--- config.mk ---
export PLATFORM = ihp-sg13g2
export DESIGN_NAME = traffic_light_monitor
export DESIGN_NICKNAME = d
export VERILOG_FILES = /design/src/rtl/traffic_light_monitor.sv
export SDC_FILE = /design/constraint.sdc
export NUM_CORES = 1
export LEC_CHECK = 0
export BUFFER_PORTS_ARGS = -buffer_cell sg13g2_buf_2
export CAP_MARGIN = 15
export CORE_MARGIN = 25
export CORE_UTILIZATION = 35
export DETAILED_ROUTE_END_ITERATION = 10
export PLACE_DENSITY = 0.61
export REMOVE_ABC_BUFFERS = 1
export SLEW_MARGIN = 25
export SYNTH_ARGS = -nofsm -noshare
export SYNTH_HDL_FRONTEND = slang
export SYNTH_SLANG_ARGS = --single-unit
--- constraint.sdc ---
create_clock -name clk -period 1.3 [get_ports clk]
set_input_delay 0.26 -clock clk [delete_from_list [all_inputs] [get_ports clk]]
set_output_delay 0.26 -clock clk [all_outputs]
set_load 0.01 [all_outputs]
--- src/rtl/traffic_light_monitor.sv ---
// Passive checker for the traffic light controller's R/G/Y lamps: decodes the
// phase, times each lamp state, and flags illegal encodings, bad order and overruns.
module traffic_light_monitor #(
   parameter int unsigned T_LONG  = 1024,
   parameter int unsigned T_SHORT = 128,
   parameter int unsigned T_Y     = 512,
   parameter int unsigned TOL     = 1
) (
   input  logic        clk,
   input  logic        rst,
   input  logic        R,
   input  logic        G,
   input  logic        Y,
   output logic [2:0]  phase,
   output logic [10:0] run_len,
   output logic        walk,
   output logic        cycle_done,
   output logic        abort,
   output logic        err,
   output logic [1:0]  err_code
);

   localparam int unsigned RUN_W = 11;

   localparam logic [2:0] PH_MAIN   = 3'd0;
   localparam logic [2:0] PH_OFF1   = 3'd1;
   localparam logic [2:0] PH_GREEN1 = 3'd2;
   localparam logic [2:0] PH_OFF2   = 3'd3;
   localparam logic [2:0] PH_GREEN2 = 3'd4;
   localparam logic [2:0] PH_YELLOW = 3'd5;
   localparam logic [2:0] PH_RED    = 3'd6;
   localparam logic [2:0] PH_LOST   = 3'd7;

   localparam logic [2:0] ENC_OFF = 3'b000;
   localparam logic [2:0] ENC_G   = 3'b010;
   localparam logic [2:0] ENC_Y   = 3'b001;
   localparam logic [2:0] ENC_R   = 3'b100;

   localparam logic [1:0] EC_ILLEGAL = 2'd1;
   localparam logic [1:0] EC_SEQ     = 2'd2;
   localparam logic [1:0] EC_OVERRUN = 2'd3;

   localparam logic [RUN_W-1:0] RUN_MAX = '1;

   function automatic logic [RUN_W-1:0] exp_len(input logic [2:0] ph);
      case (ph)
         PH_MAIN, PH_RED: exp_len = RUN_W'(T_LONG);
         PH_YELLOW:       exp_len = RUN_W'(T_Y);
         default:         exp_len = RUN_W'(T_SHORT);
      endcase
   endfunction

   function automatic logic [2:0] exp_enc(input logic [2:0] ph);
      case (ph)
         PH_MAIN, PH_GREEN1, PH_GREEN2: exp_enc = ENC_G;
         PH_YELLOW:                     exp_enc = ENC_Y;
         PH_RED:                        exp_enc = ENC_R;
         default:                       exp_enc = ENC_OFF;
      endcase
   endfunction

   logic [2:0]       r_prev;
   logic             r_first;

   logic [2:0]       w_enc;
   logic             w_changed;
   logic             w_illegal;
   logic [RUN_W-1:0] w_run_nxt;
   logic [RUN_W-1:0] w_lo;
   logic [RUN_W-1:0] w_hi;
   logic             w_len_ok;
   logic [2:0]       w_adv;
   logic [2:0]       w_phase_nxt;
   logic             w_cd_nxt;
   logic             w_ab_nxt;
   logic             w_raise;
   logic [1:0]       w_raise_code;
   logic             w_err_nxt;
   logic [1:0]       w_code_nxt;

   // Next-state decode: illegal > lost resync > transition > overrun
   always_comb begin
      w_enc        = {R, G, Y};
      w_changed    = (w_enc != r_prev);
      w_illegal    = (R & G) | (R & Y) | (G & Y);
      w_run_nxt    = w_changed ? RUN_W'(1)
                   : ((run_len == RUN_MAX) ? run_len : RUN_W'(run_len + RUN_W'(1)));
      w_lo         = RUN_W'(exp_len(phase) - RUN_W'(TOL));
      w_hi         = RUN_W'(exp_len(phase) + RUN_W'(TOL));
      // The very first main-green run after reset has an unknown start time
      w_len_ok     = ((r_first && (phase == PH_MAIN)) || (run_len >= w_lo)) && (run_len <= w_hi);
      w_adv        = (phase == PH_RED) ? PH_MAIN : 3'(phase + 3'd1);
      w_phase_nxt  = phase;
      w_cd_nxt     = 1'b0;
      w_ab_nxt     = 1'b0;
      w_raise      = 1'b0;
      w_raise_code = 2'd0;

      if (w_illegal) begin
         w_phase_nxt  = PH_LOST;
         w_raise      = 1'b1;
         w_raise_code = EC_ILLEGAL;
      end else if (phase == PH_LOST) begin
         if (w_changed && (w_enc == ENC_G)) w_phase_nxt = PH_MAIN;
      end else if (w_changed) begin
         if ((w_enc == exp_enc(w_adv)) && w_len_ok) begin
            w_phase_nxt = w_adv;
            w_cd_nxt    = (phase == PH_RED);
         end else if (w_enc == ENC_G) begin
            w_phase_nxt = PH_MAIN;
            w_ab_nxt    = 1'b1;
         end else begin
            w_phase_nxt  = PH_LOST;
            w_raise      = 1'b1;
            w_raise_code = EC_SEQ;
         end
      end else if (w_run_nxt > w_hi) begin
         w_phase_nxt  = PH_LOST;
         w_raise      = 1'b1;
         w_raise_code = EC_OVERRUN;
      end

      w_err_nxt  = err | w_raise;
      w_code_nxt = (w_raise && !err) ? w_raise_code : err_code;
   end

   always_ff @(posedge clk or posedge rst) begin
      if (rst) begin
         phase      <= PH_MAIN;
         run_len    <= '0;
         walk       <= 1'b0;
         cycle_done <= 1'b0;
         abort      <= 1'b0;
         err        <= 1'b0;
         err_code   <= 2'd0;
         r_prev     <= ENC_G;
         r_first    <= 1'b1;
      end else begin
         phase      <= w_phase_nxt;
         run_len    <= w_run_nxt;
         walk       <= (w_phase_nxt == PH_RED);
         cycle_done <= w_cd_nxt;
         abort      <= w_ab_nxt;
         err        <= w_err_nxt;
         err_code   <= w_code_nxt;
         r_prev     <= w_enc;
         if (w_changed) r_first <= 1'b0;
      end
   end

endmodule

Word-level counts from Yosys, hierarchy flattened:

Index checks and enable logic that the tools add are counted.

* bits in registers: 24
* input bits: 5
* output and inout port bits: 20
* logic and storage cells: 81

* add/subtract/negate cells: 4
* $lt $le $gt $ge: 3
* equality and inequality tests: 12
* muxes and demuxes: 36
* bitwise operators: 6
* reductions and logical operators: 11

Operators by type and width (count)
* 2-to-1 mux 3 bit: 11
* adder 11 x 1 -> 11 bit, second input constant: 2
* 2-to-1 mux 11 bit: 2
* one-hot mux 11 bit (2 select lines): 1
* equality test 3 bit, second input constant: 7
* 2-to-1 mux 1 bit: 15
* 2-to-1 mux 2 bit: 6
* equality test 11 bit, second input constant: 1
* >= comparator 11 bit: 1
* greater-than comparator 11 bit: 1
* <= comparator 11 bit: 1
* subtractor 11 x 1 -> 11 bit, second input constant: 1
* one-hot mux 3 bit (3 select lines): 1
* equality test 3 x 2 -> 1 bit, second input constant: 2
* zero test 3 bit: 2
* logical AND 1 bit: 5
* adder 3 x 1 -> 3 bit, second input constant: 1
* bitwise AND 1 bit: 3
* equality test 3 bit: 1
* inequality test 3 bit: 1
* bitwise OR 1 bit: 3
* OR reduction 3 bit: 1
* OR reduction 2 bit: 1
* zero test 1 bit: 1
* logical OR 1 bit: 1

Depth between registers and ports, before layout:

Gate-level depths: netlist (run 1).

* depth in word-level cells: 15
* gate-level depth with buffers: 9
* depth with buffers taken out: 7

Least setup slack after synthesis (run 1):

Ideal clock, no wire load.

* kind: register -> register
* from: reg run_len[3]
* to: reg walk
* library setup time: 0.117 ns
* data arrival time: 1.214 ns
* required time: 1.183 ns
* setup slack: -0.031 ns
* cell stages (with the launch flop): 10
* path buffers: 2
* period minus slack after synthesis: 1.331 ns
* cells stage by stage: dfrbpq_1 buf_8 and3_1 buf_2 and4_1 nor3_1 o21ai_1 nand4_1 a21oi_2 a21o_1

* word-level cells in the longest chain between the ends: 9
* elaborated cells on any way between the ends: 16
* classes of those cells: 1 x add/sub; 3 x order compare; 2 x eq/ne; 7 x mux; 3 x reduce/logical

Ends and longest elaborated chain
* from (decl): line 15 `output logic [10:0] run_len,`
* from (signal assigned): line 140 `run_len <= w_run_nxt;`
* adder 11 x 1 -> 11 bit (tied with other cells): line 87 `: ((run_len == RUN_MAX) ? run_len : RUN_W'(run_len + RUN_W'(1)));`
* 2-to-1 mux 11 bit / logical OR 1 bit (equally long branches): line 87, 91
* 2-to-1 mux 11 bit / logical AND 1 bit (equally long branches): line 86, 91
* greater-than comparator 11 bit / logical AND 1 bit (equally long branches): line 117, 106
* 2-to-1 mux 3 bit (on tied branches): line 117, 106
* 2-to-1 mux 3 bit (*): line 105 `end else if (w_changed) begin`
* 2-to-1 mux 3 bit (*): line 103 `end else if (phase == PH_LOST) begin`
* 2-to-1 mux 3 bit (*): line 99 `if (w_illegal) begin`
* equality test 3 bit (*): line 141 `walk <= (w_phase_nxt == PH_RED);`
* to (signal assigned): line 141
* to (decl): line 16 `output logic walk,`

Mark *: on every way between the ends. The rest lies on a longest branch, timed or not.
A chain may end at the register's enable or synchronous reset.

Worst setup path after layout (run 1):

* from: reg run_len[0]
* to: reg err_code[1]

* word-level cells in the longest chain between the ends: 9
* elaborated cells on any way between the ends: 21
* classes of those cells: 1 x add/sub; 3 x order compare; 1 x eq/ne; 12 x mux; 4 x reduce/logical

Ends and longest elaborated chain
* adder 11 x 1 -> 11 bit / equality test 11 bit (equally long branches): line 87
* 2-to-1 mux 11 bit (*): line 87
* 2-to-1 mux 11 bit (*): line 86 `w_run_nxt = w_changed ? RUN_W'(1)`
* via w_run_nxt[9]: line 68 `logic [RUN_W-1:0] w_run_nxt;`
* greater-than comparator 11 bit (*): line 117 `end else if (w_run_nxt > w_hi) begin`
* 2-to-1 mux 1 bit: line 117
* 2-to-1 mux 1 bit: line 105
* 2-to-1 mux 1 bit: line 103
* 2-to-1 mux 1 bit: line 99
* logical AND 1 bit: line 124 `w_code_nxt = (w_raise && !err) ? w_raise_code : err_code;`
* to (signal assigned): line 145 `err_code <= w_code_nxt;`
* to (decl): line 20 `output logic [1:0] err_code`

The timed path passes the listed nets; every way through them passes the cells marked *.

==> results of run 1 <==
power breakdown:
group | switching, W | internal, W
Sequential | 0.00000979 | 0.000998
Combinational | 0.000144 | 0.000122
Clock | 0.000160 | 0.000142
Total | 0.000314 | 0.00126
state kept, by name, summed over array words and instances (netlist names):
signal / flops
abort: 1
cycle_done: 1
err: 1
err_code: 2
phase: 3
r_first: 1
r_prev: 3
run_len: 11
walk: 1
per-stage QoR:
step,cells,setup WS (ns),TNS [ns]
final,327,-0.160,-0.917
after floorplan,191,-0.114,-0.654
after global routing,327,-0.239,-1.75
after detailed placement,294,-0.155,-1.04
after global placement,294,-0.137,-0.795
after CTS,319,-0.0962,-0.447
area by class of cell:
type	count	area [µm²]	area share
multi-input cells	158	1720	0.407
inverters	9	49.0	0.0116
flip-flops and latches	24	1190	0.282
repair buffers	131	1190	0.282
clock buffers	5	72.6	0.0172
layer usage:
layer | wire length (µm) | track usage
Metal2 | 4130 | 0.144
Metal3 | 3090 | 0.0759
Metal4 | 410 | 0
Metal5 | 0 | 0
placed cells by master (no fill, tap or decap), drive strengths merged:
| cell | n |
|---|---|
| a21oi | 22 |
| buf | 136 |
| dfrbpq | 24 |
| a21o | 3 |
| and4 | 7 |
| xnor2 | 3 |
| or2 | 5 |
| a221oi | 4 |
| inv | 9 |
| nand4 | 6 |
| nor2b | 6 |
| xor2 | 4 |
| o21ai | 14 |
| nor2 | 22 |
| nor3 | 12 |
| or3 | 1 |
| nand2b | 8 |
| a22oi | 4 |
| and3 | 5 |
| or4 | 1 |
| nand3b | 3 |
| nor4 | 3 |
| nand3 | 10 |
| and2 | 2 |
| mux2 | 2 |
| nand2 | 11 |
timing repair:
action                                  4_1_cts  5_1_grt
pin swaps                                    23       13
gates resized for setup                      29       26
endpoints found under the setup margin        9       10
setup buffers                                21       10
cell families (layout without fill, tap and decap cells):
family / count (synthesis) / in the layout / share of synthesized area
AOI/OAI and AO/OA: 47 / 47 / 0.158
xor gates and xnor gates: 7 / 7 / 0.0340
buffers and inverters: 22 / 145 / 0.0758
DFF: 24 / 24 / 0.393
muxes: 2 / 2 / 0.0121
and+or+nand+nor: 102 / 102 / 0.327
worst paths after layout:
kind,start,endpoint,cells after the start
max in group asynchronous,rst,err_code[0],3
min reg2reg,r_first,r_first,1
max,run_len[0],err_code[1],9
min in group clk,r_first,r_first,1
max reg2reg,run_len[0],err_code[1],9
min,rst,run_len[8],2
==> impl_metrics.json, run 1 <==
{
  "worst-endpoint-arrival_ns": 1.51,
  "power_density_nw_per_um2": 373,
  "crit_type": "reg -> reg",
  "htreeDepth": 2,
  "dpl_cell_area_um2": 3650,
  "crit_family": "simple AND/OR/NAND/NOR gates",
  "synth_top_area_frac": 0.393,
  "cts_buffer_depth": 2,
  "synthDistinctLibCells": 34,
  "yosysSeqAreaShare": 0.393,
  "nWellTaps": 0,
  "die_area_um2": 20300,
  "rows": 24,
  "synth_seq_cells": 24,
  "num_io_pins": 25,
  "grtUsageTotal": 0.0529,
  "final_area_um2": 4230,
  "die_h_um": 142,
  "wire_per_inst_um": 23.3,
  "fillerInstances": 503,
  "slowest_stage": "a221oi_1",
  "insertion_delay_ns": 0.19,
  "finalPower_w": 0.00158,
  "drv_slew": 0,
  "hold_path.class": "in -> async",
  "hold_viol_final": 0,
  "status": "finished with violations",
  "tightest_slew_ns": 0.276,
  "gp_congestion": 0.476,
  "yosysWarnings": 1,
  "antenna_left": 0,
  "cp_data_required_time_ns": 1.35,
  "ir_drop_mv": 2.03,
  "synth_top_area_cell": "dfrbpq_1",
  "finalNetCount": 334,
  "holdWs_ns": 0.301,
  "synth_cells": 204,
  "drv_fanout": 0,
  "synth_area_um2": 2990,
  "cap_violations": 0,
  "die_w_um": 142,
  "wirelength_um": 7630,
  "finClkSkew_ns": 0.00346,
  "via_per_inst": 5.90,
  "route.vias.total": 1930,
  "grt_setup_unrepaired": "true",
  "tritoncts": "done",
  "yosys-top-cells-count": "24 x dfrbpq_1, 21 x a21oi_1, 21 x nor2_1",
  "critPathCaptureType": "register",
  "setup_ws_ns": -0.160,
  "first_pass_iters": 4,
  "clkSinkCount": 24,
  "grt_pass1_vias": 1923,
  "crit_chain": "and4_2 > buf_1 > nand3_1 > a221oi_1 > nor2_1 > nor2_2 > a21oi_2 > buf_1 > a221oi_1",
  "diodes": 0,
  "ctsHoldBuffers": 0,
  "layout_worst_path_cycle_share": 1.12,
  "slowest_delay_ns": 0.24,
  "synth_area_per_cell_um2": 14.7,
  "violations": "setup timing",
  "grt_pass1_wl_um": 12000,
  "root_buffer": "buf_4",
  "r2r_slack_ns": -0.16,
  "critPathLaunchType": "register",
  "grt_antenna_before_repair": 0,
  "hpwl_um": 5680,
  "setup_viol": 10,
  "core_area_um2": 8320,
  "drc": 0,
  "place.port_buffers": 24,
  "critPathMaxFanout": 6,
  "grt_max_degree": 9,
  "synthTopCellsByArea": "dfrbpq_1 39%, a21oi_1 6.4%, nor2_1 5.1%",
  "utilization": 0.508,
  "syn_to_final_growth_pct": 41.3,
  "period_needed_ns": 1.46,
  "drtIter0Drc": 142,
  "p_leak_nw": 279,
  "drive_above_1_share": 0.306,
  "cts_buffers": 5,
  "synthFlopType": "dfrbpq_1",
  "start_util": 0.360,
  "synth_most_common_cell": "dfrbpq_1",
  "fmax_ghz": 0.685,
  "grt-ovfl-total": 0,
  "clkSlewWorstSetupHoldPaths_ns": 0.05,
  "path_buf_inv": 2,
  "slew_headroom": 0.890
}
Note: power is estimated with default switching activity, not from simulation.
==> run 2, diff against run 1 <==
CORE_UTILIZATION = 52   (was 35)
PLACE_DENSITY = 0.87   (was 0.61)
==> impl_metrics.json, run 2 (synthesized netlist as in run 1, its figures left out) <==
{
  "wire_per_inst_um": 28.0,
  "swShare": 0.208,
  "combPwrFrac": 0.171,
  "ir_drop_mv": 1.96,
  "crit_top_cell": "a21oi_2",
  "r2r_slack_ns": -0.21,
  "place.port_buffers": 24,
  "gp_congestion": 0.481,
  "nWellTaps": 0,
  "grt_antenna_before_repair": 0,
  "hpwl_um": 5580,
  "worst-endpoint-arrival_ns": 1.57,
  "setup_viol": 9,
  "ctsHoldBuffers": 0,
  "internal_power_w": 0.00126,
  "path_buf_inv": 1,
  "antenna_left": 0,
  "cp_data_required_time_ns": 1.36,
  "instances_no_fill": 310,
  "start_util": 0.553,
  "status": "finished with violations",
  "critPathMaxFanout": 6,
  "finalPower_w": 0.00159,
  "period_needed_ns": 1.51,
  "tightest_slew_ns": 0.264,
  "fmax_ghz": 0.664,
  "r2r-start": "run_len[2]",
  "final_area_um2": 3970,
  "violations": "setup timing",
  "tritoncts": "done",
  "htreeDepth": 2,
  "p_leak_nw": 121,
  "switching_power_w": 0.000331,
  "pwr-share-seq": 0.636,
  "grtUsageTotal": 0.0752,
  "drv_fanout": 0,
  "hold_path.class": "in -> reg",
  "grt_max_degree": 9,
  "largest_reg_flops": 11,
  "grt_pass1_wl_um": 13400,
  "die_h_um": 126,
  "pre_cts_slack_ns": -0.246,
  "hold_viol_final": 0,
  "timing.rr.end": "phase[1]",
  "cts_buffers": 5,
  "dpl_cell_area_um2": 3550,
  "slowest_stage": "and4_2",
  "rr_worst_depth": 8,
  "route.vias.total": 2130,
  "crit_chain": "and4_2 > buf_1 > and4_1 > nor3_2 > nor3_1 > a21oi_2 > a21oi_2 > nand4_1",
  "slew_headroom": 0.895,
  "cts_buffer_depth": 2,
  "drv_slew": 0,
  "power_frac_clock": 0.193,
  "core_area_um2": 5410,
  "syn_to_final_growth_pct": 32.7,
  "clkSlewWorstSetupHoldPaths_ns": 0.05,
  "final_cell_mix": "65 x buf_1, 43 x buf_2, 19 x nor2_1, 16 x dfrbpq_1",
  "regMostFlops": "run_len",
  "setup_ws_ns": -0.206,
  "critPathLaunchType": "register",
  "grt-ovfl-total": 0,
  "first_pass_iters": 4,
  "crit_type": "reg -> reg",
  "dp_cells": 285,
  "min_path_cells": 2,
  "layout_worst_path_cycle_share": 1.16,
  "cap_violations": 0,
  "final_common_cell": "buf_1",
  "clkSinkCount": 24,
  "drtIter0Drc": 215,
  "min_from": "Y",
  "rows": 19,
  "power_density_nw_per_um2": 400,
  "num_io_pins": 25,
  "via_per_inst": 6.87,
  "die_area_um2": 15800,
  "die_w_um": 126,
  "grt_pass1_vias": 2013,
  "wirelength_um": 8670,
  "root_buffer": "buf_4",
  "critPathCaptureType": "register",
  "grt_setup_unrepaired": "true",
  "finClkSkew_ns": 0.0101,
  "slowest_delay_ns": 0.24,
  "diodes": 0,
  "largest_registers": "run_len: 11 flops, phase: 3 flops, r_prev: 3 flops",
  "min_to": "r_prev[0]",
  "crit_family": "simple AND/OR/NAND/NOR gates",
  "drive_above_1_share": 0.284,
  "holdWs_ns": 0.285,
  "drc": 0,
  "insertion_delay_ns": 0.20,
  "finalNetCount": 317
}
[run 2: through the flow]
stage           util  TNS, ns
2_1_floorplan      -   -0.654
3_3_place_gp   0.657   -0.629
3_5_place_dp   0.657    -1.27
4_1_cts        0.716   -0.331
5_1_grt        0.734    -2.01
6_report       0.734    -1.50
[run 2: final cells by class]
type / instances / area, µm²
multi-input cells: 158 / 1670
inverters: 9 / 50.8
fillers: 227 / 1440
flip-flops and latches: 24 / 1190
repair buffers: 114 / 985
clock buffers: 5 / 72.6
[run 2: worst max path at each step]
stage                     from           to  slack, ns  cells past startpoint
floorplan             phase[0]     phase[1]      -0.11                      7
global placement             G  err_code[1]      -0.11                      8
detailed placement           G  err_code[0]      -0.25                      8
CTS                   phase[1]     phase[0]      -0.07                      8
global route        run_len[2]     phase[1]      -0.26                      8
finish              run_len[2]     phase[1]      -0.21                      8
[run 2: repair_timing]
action / in CTS / in global routing
setup buffers: 15 / 5
hold endpoints to repair: 0 / 0
endpoints found under the setup margin: 9 / 9
resized for setup: 30 / 16
pin swaps: 21 / 15
[run 2: per-layer routing]
| layer | routed length [µm] | part of all wire | vias to the layer above | track usage |
|---|---|---|---|---|
| Metal1 | - | - | 956 | - |
| Metal2 | 4050 | 0.47 | 975 | 0.194 |
| Metal3 | 3540 | 0.41 | 197 | 0.107 |
| Metal4 | 1070 | 0.12 | 2 | 0.0115 |
| Metal5 | 1 | 0.00012 | - | 0.000229 |
[run 2: worst register-to-register path: cells and delay by family (launching register included)]
| kind | cells | stage delay, ns |
|---|---|---|
| buf+inv | 1 | 0.10 |
| simple gates | 5 | 0.80 |
| flops | 1 | 0.21 |
| compound gates | 2 | 0.28 |
[run 2: power by group through the flow]
stage | sequential (W) | combinational (W) | clock [W]
global placement | 0.00102 | 0.000208 | 0
finish | 0.00101 | 0.000272 | 0.000306
detailed placement | 0.00102 | 0.000216 | 0
floorplan | 0.00103 | 0.000108 | 0
global route | 0.00101 | 0.000292 | 0.000344
CTS | 0.00101 | 0.000243 | 0.000301
==> run 3, diff against run 2 <==
ABC_AREA = 1   (was unset)
BUFFER_PORTS_ARGS = unset   (was -buffer_cell sg13g2_buf_2)
DONT_BUFFER_PORTS = 1   (was unset)
PLACE_DENSITY = 0.79   (was 0.87)
clock period = 1.49 ns   (was 1.3 ns; I/O delays follow)
==> impl_metrics.json, run 3 <==
{
  "path_buf_inv": 1,
  "violations": "setup timing",
  "gr-max-usage-layer": "Metal2",
  "synth_area_per_cell_um2": 14.6,
  "tritoncts": "done",
  "gp_congestion": 0.484,
  "synthFlopType": "dfrbpq_1",
  "combPwrFrac": 0.113,
  "place.port_buffers": 0,
  "clkSinkCount": 24,
  "slowest_delay_ns": 0.19,
  "first_pass_iters": 4,
  "slew_headroom": 0.905,
  "power_frac_clock": 0.207,
  "wirelength_um": 5530,
  "synthTopCellsByArea": "dfrbpq_1 45%, nand2_2 6.7%, inv_1 6.0%",
  "hold_viol_final": 0,
  "final_cell_mix": "69 x buf_1, 27 x inv_1, 23 x dfrbpq_1, 19 x nand2_2, 18 x nand2_1",
  "ir_drop_mv": 2.33,
  "synth_area_um2": 2620,
  "grt_antenna_before_repair": 0,
  "layout_worst_path_cycle_share": 1.18,
  "diodes": 0,
  "die_area_um2": 14600,
  "p_leak_nw": 115,
  "ff_latch_area_um2": 1180,
  "final_common_cell": "buf_1",
  "critPathCaptureType": "register",
  "rows": 18,
  "hold_path.class": "in -> reg",
  "die_h_um": 121,
  "yosysWarnings": 1,
  "antenna_left": 0,
  "grt_max_degree": 9,
  "crit_chain": "nand2_2 > nor3_2 > nand4_1 > nor3_2 > nand3_1 > buf_8 > nand2_2 > nand2_2 > nand2_2 > nor2_2 > nand2_2 > nand2_2 > nand2_2 > nand2_2 > nand3_1 > nand2_1 > nand2_1 > nor2b_2",
  "cts_buffers": 5,
  "cp_data_required_time_ns": 1.57,
  "drv_slew": 0,
  "synth_seq_cells": 24,
  "setup_viol": 7,
  "syn_to_final_growth_pct": 22.2,
  "status": "finished with violations",
  "core_area_um2": 4770,
  "crit_type": "reg -> reg",
  "worst-endpoint-arrival_ns": 1.84,
  "drtIter0Drc": 77,
  "cts_buffer_depth": 2,
  "hpwl_um": 4270,
  "switching_power_w": 0.000238,
  "yosys-top-cells-count": "29 x inv_1, 24 x dfrbpq_1, 21 x nand2_1",
  "nWellTaps": 0,
  "ctsHoldBuffers": 0,
  "regMostFlops": "run_len",
  "instances_no_fill": 251,
  "power_density_nw_per_um2": 401,
  "drc": 0,
  "die_w_um": 121,
  "grtUsageTotal": 0.0552,
  "wire_per_inst_um": 22.0,
  "fillerInstances": 237,
  "crit_family": "simple AND/OR/NAND/NOR gates",
  "period_needed_ns": 1.76,
  "use_metal4": 0.00394,
  "finalNetCount": 258,
  "critPathMaxFanout": 8,
  "num_io_pins": 25,
  "largest_registers": "run_len: 11 flops, phase: 3 flops, r_prev: 3 flops",
  "synth_cells": 179,
  "via_per_inst": 5.84,
  "clkSlewWorstSetupHoldPaths_ns": 0.05,
  "cap_violations": 0,
  "synth_top_area_cell": "dfrbpq_1",
  "internal_power_w": 0.00105,
  "drive_above_1_share": 0.171,
  "grt_use_metal2": 0.145,
  "pre_cts_slack_ns": -0.216,
  "route.vias.total": 1465,
  "gr-usage-metal3": 0.0801,
  "slowest_stage": "dfrbpq_1",
  "pwr-share-seq": 0.681,
  "grt_pass1_wl_um": 8700,
  "yosysSeqAreaShare": 0.449,
  "largest_reg_flops": 11,
  "swShare": 0.185,
  "finClkSkew_ns": 0.00810,
  "root_buffer": "buf_4",
  "synth_most_common_cell": "inv_1",
  "tightest_slew_ns": 0.237,
  "multi_input_area_um2": 1260,
  "grt-ovfl-total": 0,
  "fmax_ghz": 0.569,
  "grt_setup_unrepaired": "true",
  "htreeDepth": 2,
  "start_util": 0.549,
  "grt_pass1_vias": 1392,
  "dp_cells": 234,
  "insertion_delay_ns": 0.20,
  "drv_fanout": 0,
  "synth_top_area_frac": 0.449,
  "crit_top_cell": "nand2_2",
  "critPathLaunchType": "register",
  "synthDistinctLibCells": 29,
  "setup_ws_ns": -0.268
}
## run 3: cell types whose count changed in the layout (fill, tap and decap cells not counted), moves of 5 or more
cell,delta
buf_2,-43
inv_1,+19
nand2_2,+19
a21oi_1,-8
dfrbpq_1,+7
dfrbpq_2,-7
nand2_1,+7
nor2_1,-7
nor3_1,-7
nand2b_1,-6
xnor2_1,+6
and4_1,-5
nand3_1,+5
## run 3: worst reg2reg max path: cells and delay by family, from the launching register on
family | cells | stage delay [ns]
buffers and inverters | 1 | 0.14
AND/OR/NAND/NOR | 17 | 1.31
flip-flops | 1 | 0.19
## run 3: through the flow
step                power, W  utilization  area, µm²  hold WS [ns]  setup TNS (ns)
CTS                  0.00129        0.664       3170         0.122           -1.15
finish               0.00128        0.671       3200         0.130           -1.48
global placement     0.00101        0.628       2990         0.292          -0.302
detailed placement   0.00102        0.628       2990         0.290           -1.06
floorplan           0.000968            -       2570         0.266           -2.49
global route         0.00133        0.671       3200         0.105           -2.52
## run 3: final timing paths
check,start,endpoint,slack (ns),cells after the start
max in group asynchronous,rst,cycle_done,0.79,2
min in group asynchronous,rst,phase[2],0.40,1
min,R,r_prev[2],0.13,0
max reg2reg,run_len[0],walk,-0.27,18
max,run_len[0],walk,-0.27,18
min reg2reg,r_first,r_first,0.30,2
## run 3: power by group through the flow
stage	combinational, W	clock (W)	sequential, W
global placement	0.000129	0	0.000884
detailed placement	0.000134	0	0.000885
CTS	0.000139	0.000273	0.000874
floorplan	0.0000809	0	0.000887
global route	0.000159	0.000298	0.000874
finish	0.000145	0.000265	0.000874
## run 3: what timing repair did
action	4_1_cts	5_1_grt
resized for setup	9	1
setup buffers	9	3
endpoints found under the setup margin	7	9
pin swaps	3	0
## run 3: routing by layer
metal / part of all wire / wire length, µm
Metal2: 0.51 / 2800
Metal4: 0.080 / 440
Metal3: 0.41 / 2290
Metal5: 0.00018 / 1
## run 3: cell type report
type / count / share of cell area
Sequential cell: 24 / 0.368
Timing Repair Buffer: 70 / 0.164
Clock buffer: 5 / 0.0227
Inverter: 30 / 0.0527
Multi-Input combinational cell: 122 / 0.393
## run 3: cells by family (layout without fill, tap and decap cells)
logic type / after synthesis / in the layout / share of synthesized area
AOI/OAI and AO/OA: 24 / 24 / 0.0963
xor gates and xnor gates: 11 / 11 / 0.0610
buffers and inverters: 33 / 105 / 0.0832
DFF: 24 / 24 / 0.449
and+or+nand+nor: 87 / 87 / 0.310
